File: config.mk
export PLATFORM = asap7
export DESIGN_NAME = write_pixels
export DESIGN_NICKNAME = d
export VERILOG_FILES = /design/src/rtl/write_pixels.sv
export SDC_FILE = /design/constraint.sdc
export NUM_CORES = 1
export LEC_CHECK = 0
export BUFFER_PORTS_ARGS = -buffer_cell BUFx2_ASAP7_75t_R
export CAP_MARGIN = 40
export CORE_MARGIN = 2.5
export CORE_UTILIZATION = 50
export CORNER = TC
export DETAILED_ROUTE_END_ITERATION = 8
export PLACE_DENSITY = 0.74
export SYNTH_ARGS = -nofsm -noshare
export SYNTH_HDL_FRONTEND = slang
export SYNTH_SLANG_ARGS = --single-unit
File: constraint.sdc
# times in ps, capacitances in fF
create_clock -name CLK -period 247 [get_ports CLK]
set_input_delay 49.4 -clock CLK [delete_from_list [all_inputs] [get_ports CLK]]
set_output_delay 49.4 -clock CLK [all_outputs]
set_load 5 [all_outputs]
File: src/rtl/write_pixels.sv
// write_pixels: TM1640-style two-wire serializer; turns one-byte write requests
// into start / LSB-first bytes / stop frames on sclk and din.
module write_pixels #(
   parameter int CLK_DIV = 6
) (
   input  logic       CLK,
   input  logic       RST,
   input  logic       valid,
   input  logic [7:0] pos,
   input  logic [7:0] value,
   output logic       sclk,
   output logic       din,
   output logic       busy
);
   localparam int CW = CLK_DIV > 1 ? $clog2(CLK_DIV) : 1;
   typedef enum logic [2:0] {IDLE, START, BIT_LO, BIT_HI, STOP0, STOP1, STOP2, GAP} state_t;
   state_t st_q, st_d;
   logic [CW-1:0] cnt_q, cnt_d;
   logic [7:0] pos_q, pos_d, val_q, val_d;
   logic [2:0] bit_q, bit_d;
   logic byt_q, byt_d, frm_q, frm_d;
   logic sclk_q, sclk_d, din_q, din_d, busy_q, busy_d;
   logic tick, addr, last;
   logic [7:0] cur;
   assign tick = cnt_q == CW'(CLK_DIV - 1);
   assign addr = pos_q != 8'hFF;
   // an addressed request sends 0x44 alone, then a second frame of pos and value
   assign last = !(addr && frm_q) || byt_q;
   assign cur  = !addr ? val_q : !frm_q ? 8'h44 : byt_q ? val_q : pos_q;
   assign sclk = sclk_q;
   assign din  = din_q;
   assign busy = busy_q;
   always_ff @(posedge CLK or posedge RST) begin
      if (RST) begin
         st_q   <= IDLE;
         cnt_q  <= '0;
         pos_q  <= 8'hFF;
         val_q  <= '0;
         bit_q  <= '0;
         byt_q  <= 1'b0;
         frm_q  <= 1'b0;
         sclk_q <= 1'b1;
         din_q  <= 1'b1;
         busy_q <= 1'b0;
      end else begin
         st_q   <= st_d;
         cnt_q  <= cnt_d;
         pos_q  <= pos_d;
         val_q  <= val_d;
         bit_q  <= bit_d;
         byt_q  <= byt_d;
         frm_q  <= frm_d;
         sclk_q <= sclk_d;
         din_q  <= din_d;
         busy_q <= busy_d;
      end
   end
   always_comb begin
      st_d   = st_q;
      cnt_d  = (st_q == IDLE || tick) ? '0 : cnt_q + 1'b1;
      pos_d  = pos_q;
      val_d  = val_q;
      bit_d  = bit_q;
      byt_d  = byt_q;
      frm_d  = frm_q;
      sclk_d = sclk_q;
      din_d  = din_q;
      busy_d = busy_q;
      if (st_q == IDLE) begin
         if (valid && !busy_q) begin
            st_d   = START;
            pos_d  = pos;
            val_d  = value;
            bit_d  = '0;
            byt_d  = 1'b0;
            frm_d  = 1'b0;
            busy_d = 1'b1;
         end
      end else if (tick) begin
         case (st_q)
            START: begin
               din_d = 1'b0;
               st_d  = BIT_LO;
            end
            BIT_LO: begin
               sclk_d = 1'b0;
               din_d  = cur[bit_q];
               st_d   = BIT_HI;
            end
            BIT_HI: begin
               sclk_d = 1'b1;
               bit_d  = bit_q + 3'd1;
               st_d   = (bit_q == 3'd7 && last) ? STOP0 : BIT_LO;
               if (bit_q == 3'd7) byt_d = !last;
            end
            STOP0: begin
               sclk_d = 1'b0;
               din_d  = 1'b0;
               st_d   = STOP1;
            end
            STOP1: begin
               sclk_d = 1'b1;
               st_d   = STOP2;
            end
            STOP2: begin
               din_d = 1'b1;
               st_d  = GAP;
            end
            GAP: begin
               if (addr && !frm_q) begin
                  frm_d = 1'b1;
                  byt_d = 1'b0;
                  st_d  = START;
               end else begin
                  st_d   = IDLE;
                  busy_d = 1'b0;
               end
            end
            default: st_d = IDLE;
         endcase
      end
   end
endmodule

**After elaboration in Yosys (flattened, before gate mapping)**

Index checks and enable logic that the tools add are counted.

- Add/subtract/negate cells: 2
- Order comparisons: 1
- Equal/unequal tests: 14
- Multiplexer cells: 33
- Bitwise logic cells: 1
- Reductions and logical operators: 29

Operator list:

| operator | number |
|---|---|
| two-way mux 3 bit | 9 |
| two-way mux 8 bit | 3 |
| case mux 3 bit (7 select lines) | 1 |
| equality test 3 bit, second input constant | 6 |
| two-way mux 1 bit | 16 |
| nonzero test 2 bit | 5 |
| AND reduction 3 bit | 3 |
| != test 8 bit, second input constant | 1 |
| AND reduction 4 bit | 2 |
| adder 3 x 1 -> 3 bit, second input constant | 2 |
| equality test 3 x 2 -> 1 bit, second input constant | 2 |
| != test 3 bit, second input constant | 2 |
| nonzero test 3 bit | 2 |
| OR reduction 2 bit | 3 |
| AND reduction 5 bit | 1 |
| logical AND 1 bit | 4 |
| logical NOT 1 bit | 4 |
| less-than comparator 3 x 4 -> 1 bit, second input constant | 1 |
| case mux 1 bit (2 select lines) | 2 |
| AND reduction 2 bit | 2 |
| binary-select mux 1 bit (select 3 bit) | 1 |
| equality test 3 x 1 -> 1 bit, second input constant | 1 |
| logical NOT 3 bit | 1 |
| case mux 1 bit (3 select lines) | 1 |
| 4 further kinds | 5 |

- Flip-flop bits (word level): 30
- Input port bits: 19
- Output and inout bits: 3
- Word-level logic and storage cells: 90

**Depth between registers and ports, before layout**

Gate-level depths: netlist (run 1).

- Word-level depth: 9
- Depth in mapped cells: 7
- Gate-level depth less buffers: 6

**Worst setup path after synthesis (run 1)**

OpenSTA, ideal clock, no wires.

- Path type: register to register
- Start point: register st_q[2]
- End point: register bit_q[1]
- Arrival: 242.4 ps
- Setup slack: -23.4 ps
- Cell stages (with the launch flop): 8
- Cell sequence: DFFASRHQNx1 > BUFx4f > NAND3x2 > OR3x1 > OA21x2 > OR2x2 > OR4x1 > OAI21x1

- Word-level cells in the longest chain between the ends: 3

Ends and longest elaborated chain:

| item | RTL line | text |
|---|---|---|
| from (decl) | 17 | `state_t st_q, st_d;` |
| from (signal assigned) | 46 | `st_q <= st_d;` |
| equality test 3 x 2 -> 1 bit / logical NOT 3 bit (equally long branches) | 80, 69 |  |
| nonzero test 2 bit (no line) / != test 2 x 1 -> 1 bit (equally long branches) | -- |  |
| AND reduction 3 bit (no line) | -- |  |
| to (signal assigned) | 50 | `bit_q <= bit_d;` |
| to (decl) | 20 | `logic [2:0] bit_q, bit_d;` |

Parallel ways exist; a longest one is shown, timed or not.
A chain may end at the register's enable or synchronous reset.

**Final worst setup path (run 1)**

- Start point: register pos_q[2]
- End point: register din_q (netlist: din)

- Word-level cells in the longest chain between the ends: 6

Ends and longest elaborated chain:

| item | RTL line | text |
|---|---|---|
| from (decl) | 19 | `logic [7:0] pos_q, pos_d, val_q, val_d;` |
| from (signal assigned) | 48 | `pos_q <= pos_d;` |
| two-way mux 8 bit (2 in a row) | 29 | `assign cur = !addr ? val_q : !frm_q ? 8'h44 : byt_q ? val_q : pos_q;` |
| two-way mux 8 bit * | 29 |  |
| binary-select mux 1 bit (select 3 bit) * | 87 | `din_d = cur[bit_q];` |
| two-way mux 1 bit (implied by the code) * | 87 |  |
| case mux 1 bit (3 select lines) * | 80 | `case (st_q)` |
| to (signal assigned) | 54 | `din_q <= din_d;` |
| to (decl) | 22 | `logic sclk_q, sclk_d, din_q, din_d, busy_q, busy_d;` |

Mark *: on every way between the ends. The rest lies on a longest branch, timed or not. The select of a mux whose other input is x is not followed.

==> results of run 1 <==
## cell families (layout without fill, tap and decap cells)
family	count (synthesis)	in the layout	share of synthesized area, %
DFF	30	30	44.2
and+or+nand+nor	69	69	24.8
xor gates and xnor gates	2	2	1.25
buffers and inverters	28	96	6.29
AOI/OAI and AO/OA	56	56	23.3
other	1	30	0.170
## cells in the mapped netlist (all sizes together) (7+ instances only)
cell type  number  area [um^2]
AND2           10        0.875
AND3           10        0.875
AO21           15         1.31
BUF             8        0.744
DFFASRHQN      30         11.4
INV            20        0.875
NAND2          20         1.75
NOR2            9        0.846
OA21           23         2.35
OR2             7        0.612
OR3             7        0.612
## worst register-to-register path, stage by stage (launching register included)
cell	delay, ps
DFFASRHQNx1	65
OR4x1	58
BUFx3	29
OAI21x1	18
AND4x1	33
AO221x1	24
AO221x1	28
## cell usage in the layout (no fill, tap or decap), types with 2 or more instances in the layout
master,netlist,layout
NOR2x1,8,8
AO221x1,4,4
BUFx3,0,38
AND4x1,2,2
OA211x2,2,2
AO21x1,15,15
AOI211x1,2,2
OAI21x1,4,4
OR3x1,7,7
AND2x2,10,9
AOI21x1,4,4
AND3x1,10,8
DFFASRHQNx1,30,30
OA21x2,23,23
BUFx6f,1,9
OR2x2,7,7
BUFx2,5,26
OR4x1,3,3
INVx1,20,20
TIEHIx1,1,30
NAND2x1,20,20
## power by group through the flow
stage	registers [mW]	logic (mW)	clock network, mW
2_1_floorplan	0.124	0.0245	0
3_3_place_gp	0.124	0.0375	0
3_5_place_dp	0.124	0.0378	0
4_1_cts	0.120	0.0388	0.0796
5_1_grt	0.120	0.0419	0.0836
6_report	0.120	0.0400	0.0795
## metal layers
metal | share of wire [%] | GRT usage (%) | up-vias | routed length (um)
M1 | - | - | 790 | -
M4 | 13 | 2.34 | 18 | 70
M3 | 46 | 8.57 | 123 | 257
M7 | 0 | 0 | - | 0
M5 | 4.3 | 1.49 | 0 | 24
M2 | 37 | 9.65 | 1085 | 203
M6 | 0 | 0 | 0 | 0
## state kept, by name, indices dropped and copies added (netlist names)
register	count
bit_q	3
st_q	3
din	1
val_q	8
frm_q	1
busy	1
byt_q	1
pos_q	8
cnt_q	3
sclk	1
## worst max path at each step
stage / startpoint / end / slack, ps / cells after the start
after global routing: pos_q[2] / din / -30 / 6
after CTS: pos_q[7] / din / -22 / 6
final: pos_q[2] / din / -24 / 6
after floorplan: st_q[0] / bit_q[1] / -21 / 7
after global placement: pos_q[4] / din / -15 / 6
after detailed placement: pos_q[4] / din / -22 / 6
## final cells by class
class,count,area (um^2)
Clock buffer,6,0.539
Fill cell,281,13.1
Inverter,20,0.875
Multi-Input combinational cell,127,12.9
Sequential cell,30,11.4
Tap cell,50,1.46
Tie cell,30,1.31
Timing Repair Buffer,70,6.55
## timing repair
action	CTS	global route
endpoints found under the hold margin	0	0
cloned	0	1
resized for setup	6	5
setup buffers	6	9
pin swaps	11	9
endpoints found under the setup margin	20	21
==> qor.csv, run 1 <==
metric;value;unit
RSZ-0062 raised after global routing;true;
Sink Count;30;
DIE AREA;148;um^2
Vias;2016;
max-slew violations;0;
FF-to-FF End;din;
r2r startpoint;pos_q[2];
first-pass GRT wire length;882;um
max incr delay on CP;65;ps
Layout Cells excl Fill;333;
vias in the first global route;1900;
final RePlAce weighted congestion;0.526;
Setup TNS;-95.4;ps
synthesized cell area;25.7;um^2
starting DRC count in detailed routing;64;
sequential element share of the synthesized area;44.2;%
gr usage total;4.51;%
LEAKAGE;33.6;nW
Design Area, Final;35.0;um^2
ANT cells;0;
pre-CTS setup slack;-21.5;ps
Critical Path Slowest Stage Cell;DFFASRHQNx1;
Bufs and invs on worst path;1;
Critical Path RT;279;ps
clock power share;33.2;%
Top Family by Delay on Critical Path;simple AND/OR/NAND/NOR gates;
drt pass-1 iters;4;
pin slew with the least headroom to its limit;71.6;ps
global route total overflow;0;
final hold slack;7.72;ps
TritonCTS Buffers;5;
Layout Nets;303;
Seq cells post-synth;30;
syn_area_per_cell;0.138;um^2
Worst Hold Class;primary input to asynchronous set/reset pin;
Worst-Skew Late Latency;50;ps
Net Switching;67.9;uW
worst endpoint data arrival time;303;ps
IO Port Bufs;21;
largest net degree at the start of global routing;20;
vias per inst;6.05;
Clock Tree Buf Depth;2;
clock tree from TritonCTS;done;
htree depth;2;
clock-pin slew on the worst setup and hold paths;29;ps
CP dominant cell by count;AO221x1;
Hold-fix buffers, CTS;0;
Max-Cap Viols;0;
cell row count;25;
final worst-path cycle share;110;%
power share of the combinational group;16.7;%
final worst slack;-24.3;ps
switching part of the total;28.3;%
Max FO, Critical Path;4;
crit start category;register;
Die Wd;12.2;um
FMAX;3690;MHz
Total Power;240;uW
Inst Count DP;312;
Post-DP Area;32.6;um^2
Yosys cell types;27;
Antenna Violating Nets Remaining;0;
sequential power share;50.1;%
maximum vdd drop;0.00212;V
placed wire-length estimate;430;um
CP Class;register to register;
Final Setup Violations;7;
routed wire length;555;um
root buf cell;BUFx2;
internal power;172;uW
failing checks;setup timing;
Synth-to-Final Area Change;36.0;%
die height;12.2;um
Synth warnings;1;
IO Pins;22;
PD cells;6850;nW/um^2
post-layout min period;271;ps
top_reg_cell synth;DFFASRHQNx1;
DRC viols;0;
normalized max-slew margin;77.6;%
status;complete, but fails checks;
R2R depth;6;
utilization after layout;72.7;%
CP endpoint kind;register;
Hold Fails Final Rpt;0;
Async S/R FF share, synth;100;%
CORE AREA;48.1;um^2
critical path cell sequence;OR4x1 -> BUFx3 -> OAI21x1 -> AND4x1 -> AO221x1 -> AO221x1;
FF-to-FF setup slack;-24;ps
Mapped Cells;186;
Routed WL per cell;1.67;um
fraction of layout cells with a size suffix above 1;43.8;%
Initial Util;53.5;%
Worst Skew;5.25;ps
Power figures use the tool's default switching activity.
==> run 2: changes to the inputs <==
Settings changed: SETUP_SLACK_MARGIN set to 5.0.
==> run 2 against run 1 <==
  * The run still ends with setup timing unresolved
  * Clock power shrank 0.9%
  * Worst setup slack gained 6.5 ps
  * Routed wire length shrank 5.9%
  * Sequential power is essentially flat
  * Critical path depth is the same
  * Flip-flop and latch count is the same
  * Core utilization grew 0.88 points
  * Cell area grew 1.2%
  * Clock skew shrank 1.6 ps
  * First-iteration DRC count grew 44%
  * Cell count shrank 1.2%
  * Critical path type unchanged
  * Largest cell class unchanged
==> qor.csv, run 2 (synthesis gave the netlist of run 1 again) <==
metric;value;unit
worst endpoint data arrival time;297;ps
vias in the first global route;1757;
FMAX;3780;MHz
failing checks;setup timing;
normalized max-slew margin;80.2;%
Layout Cells excl Fill;329;
ANT cells;0;
Post-DP Area;32.9;um^2
Inst Count DP;316;
Clock Tree Buf Depth;2;
fraction of layout cells with a size suffix above 1;46.6;%
Max FO, Critical Path;4;
Worst-Skew Late Latency;49;ps
Synth-to-Final Area Change;37.6;%
DIE AREA;148;um^2
Routed WL per cell;1.59;um
Layout Nets;299;
post-layout min period;265;ps
final RePlAce weighted congestion;0.546;
DR WL M3;231;um
clock-pin slew on the worst setup and hold paths;27;ps
Initial Util;53.5;%
Hold Fails Final Rpt;0;
commonest non-fill, non-tap cell in the layout;BUFx3;
htree depth;2;
CP endpoint kind;register;
CP Class;register to register;
clock tree from TritonCTS;done;
utilization after layout;73.6;%
Worst Hold Class;primary input to asynchronous set/reset pin;
Sink Count;30;
CORE AREA;48.1;um^2
first-pass GRT wire length;828;um
final worst-path cycle share;107;%
die height;12.2;um
crit start category;register;
Max-Cap Viols;0;
placed wire-length estimate;414;um
root buf cell;BUFx2;
global route total overflow;0;
max-slew violations;0;
final worst slack;-17.8;ps
TritonCTS Buffers;5;
IO Port Bufs;21;
gr usage total;4.24;%
routed wire length;522;um
RSZ-0062 raised after global routing;true;
Vias;2013;
vias per inst;6.12;
maximum vdd drop;0.00176;V
PD cells;6750;nW/um^2
Worst Skew;3.62;ps
M4 wire len;74;um
Design Area, Final;35.4;um^2
Largest regs;pos_q x8, val_q x8;
Final Setup Violations;6;
largest net degree at the start of global routing;20;
drt pass-1 iters;2;
wire length on M2;201;um
pin slew with the least headroom to its limit;63.4;ps
Total Power;239;uW
cell row count;25;
IO Pins;22;
Critical Path RT;279;ps
status;complete, but fails checks;
commonest non-fill, non-tap cells in the layout;BUFx3 (32), DFFASRHQNx1 (30), TIEHIx1 (30), BUFx2 (26), OA21x2 (23);
LEAKAGE;34.6;nW
Antenna Violating Nets Remaining;0;
Die Wd;12.2;um
starting DRC count in detailed routing;92;
DRC viols;0;
-- run 2: cell count changes in the layout (fill, tap and decap cells not counted) --
cell | previous run | this run
NOR2x2 | 1 | 2
BUFx12f | 1 | 2
NAND2x2 | 0 | 8
NAND2x1 | 20 | 12
NOR2x1 | 8 | 7
INVx2 | 0 | 1
INVx1 | 20 | 19
BUFx6f | 9 | 10
BUFx3 | 38 | 32
-- run 2: worst paths after layout --
kind                           from  depth (start not counted)  slack (ps)        to
hold reg to reg                sclk                          3          70      sclk
max in group asynchronous       RST                          3         159  pos_q[4]
min in group CLK             pos[2]                          2          19  pos_q[2]
setup / recovery           pos_q[2]                          6         -18       din
hold / removal                  RST                          2           7  cnt_q[2]
setup reg to reg           pos_q[2]                          6         -18       din
-- run 2: cell type report --
| type | instances | area (um^2) |
|---|---|---|
| clock buffer | 6 | 0.539 |
| fill | 257 | 12.7 |
| inverter | 20 | 0.889 |
| multi-input combinational | 127 | 13.4 |
| sequential | 30 | 11.4 |
| tap | 50 | 1.46 |
| tie | 30 | 1.31 |
| timing repair buffer | 66 | 6.43 |
-- run 2: repair_timing --
| item | 4_1_cts | 5_1_grt |
|---|---|---|
| hold buffers | 0 | 0 |
| gates resized for setup | 9 | 20 |
| cloned | 0 | 1 |
| setup endpoints to repair | 20 | 22 |
| pin swaps | 10 | 10 |
| setup buffers | 6 | 2 |
-- run 2: per-layer routing --
layer	vias up	global-route usage, %	part of all wire (%)
M2	1098	9.61	39
M4	12	2.42	14
M5	0	1.30	2.9
M3	121	7.51	44
M1	782	-	-
M7	-	0	0
M6	0	0	0
-- run 2: report_power, final --
group          leakage [nW]  internal, mW  switching (mW)  total, mW
combinational          28.5        0.0209          0.0190     0.0399
clock                 0.580        0.0342          0.0446     0.0788
sequential             5.52         0.117         0.00372      0.120
total                  34.6         0.172          0.0674      0.239
-- run 2: critical path, cell delays in order (launching register included) --
cell	delay (ps)
DFFASRHQNx1	64
OR4x1	57
BUFx3	28
OAI21x1	16
AND4x1	32
AO221x1	24
AO221x1	27
-- run 2: through the flow --
step                      setup TNS (ps)  setup WS [ps]  hold slack [ps]
after floorplan                    -39.1          -20.7             60.1
after global placement             -87.4          -13.8             63.0
after detailed placement            -102          -15.1             63.1
after CTS                          -77.1          -18.8             4.10
after global routing                -143          -27.0             4.20
final                              -79.6          -17.8             6.93
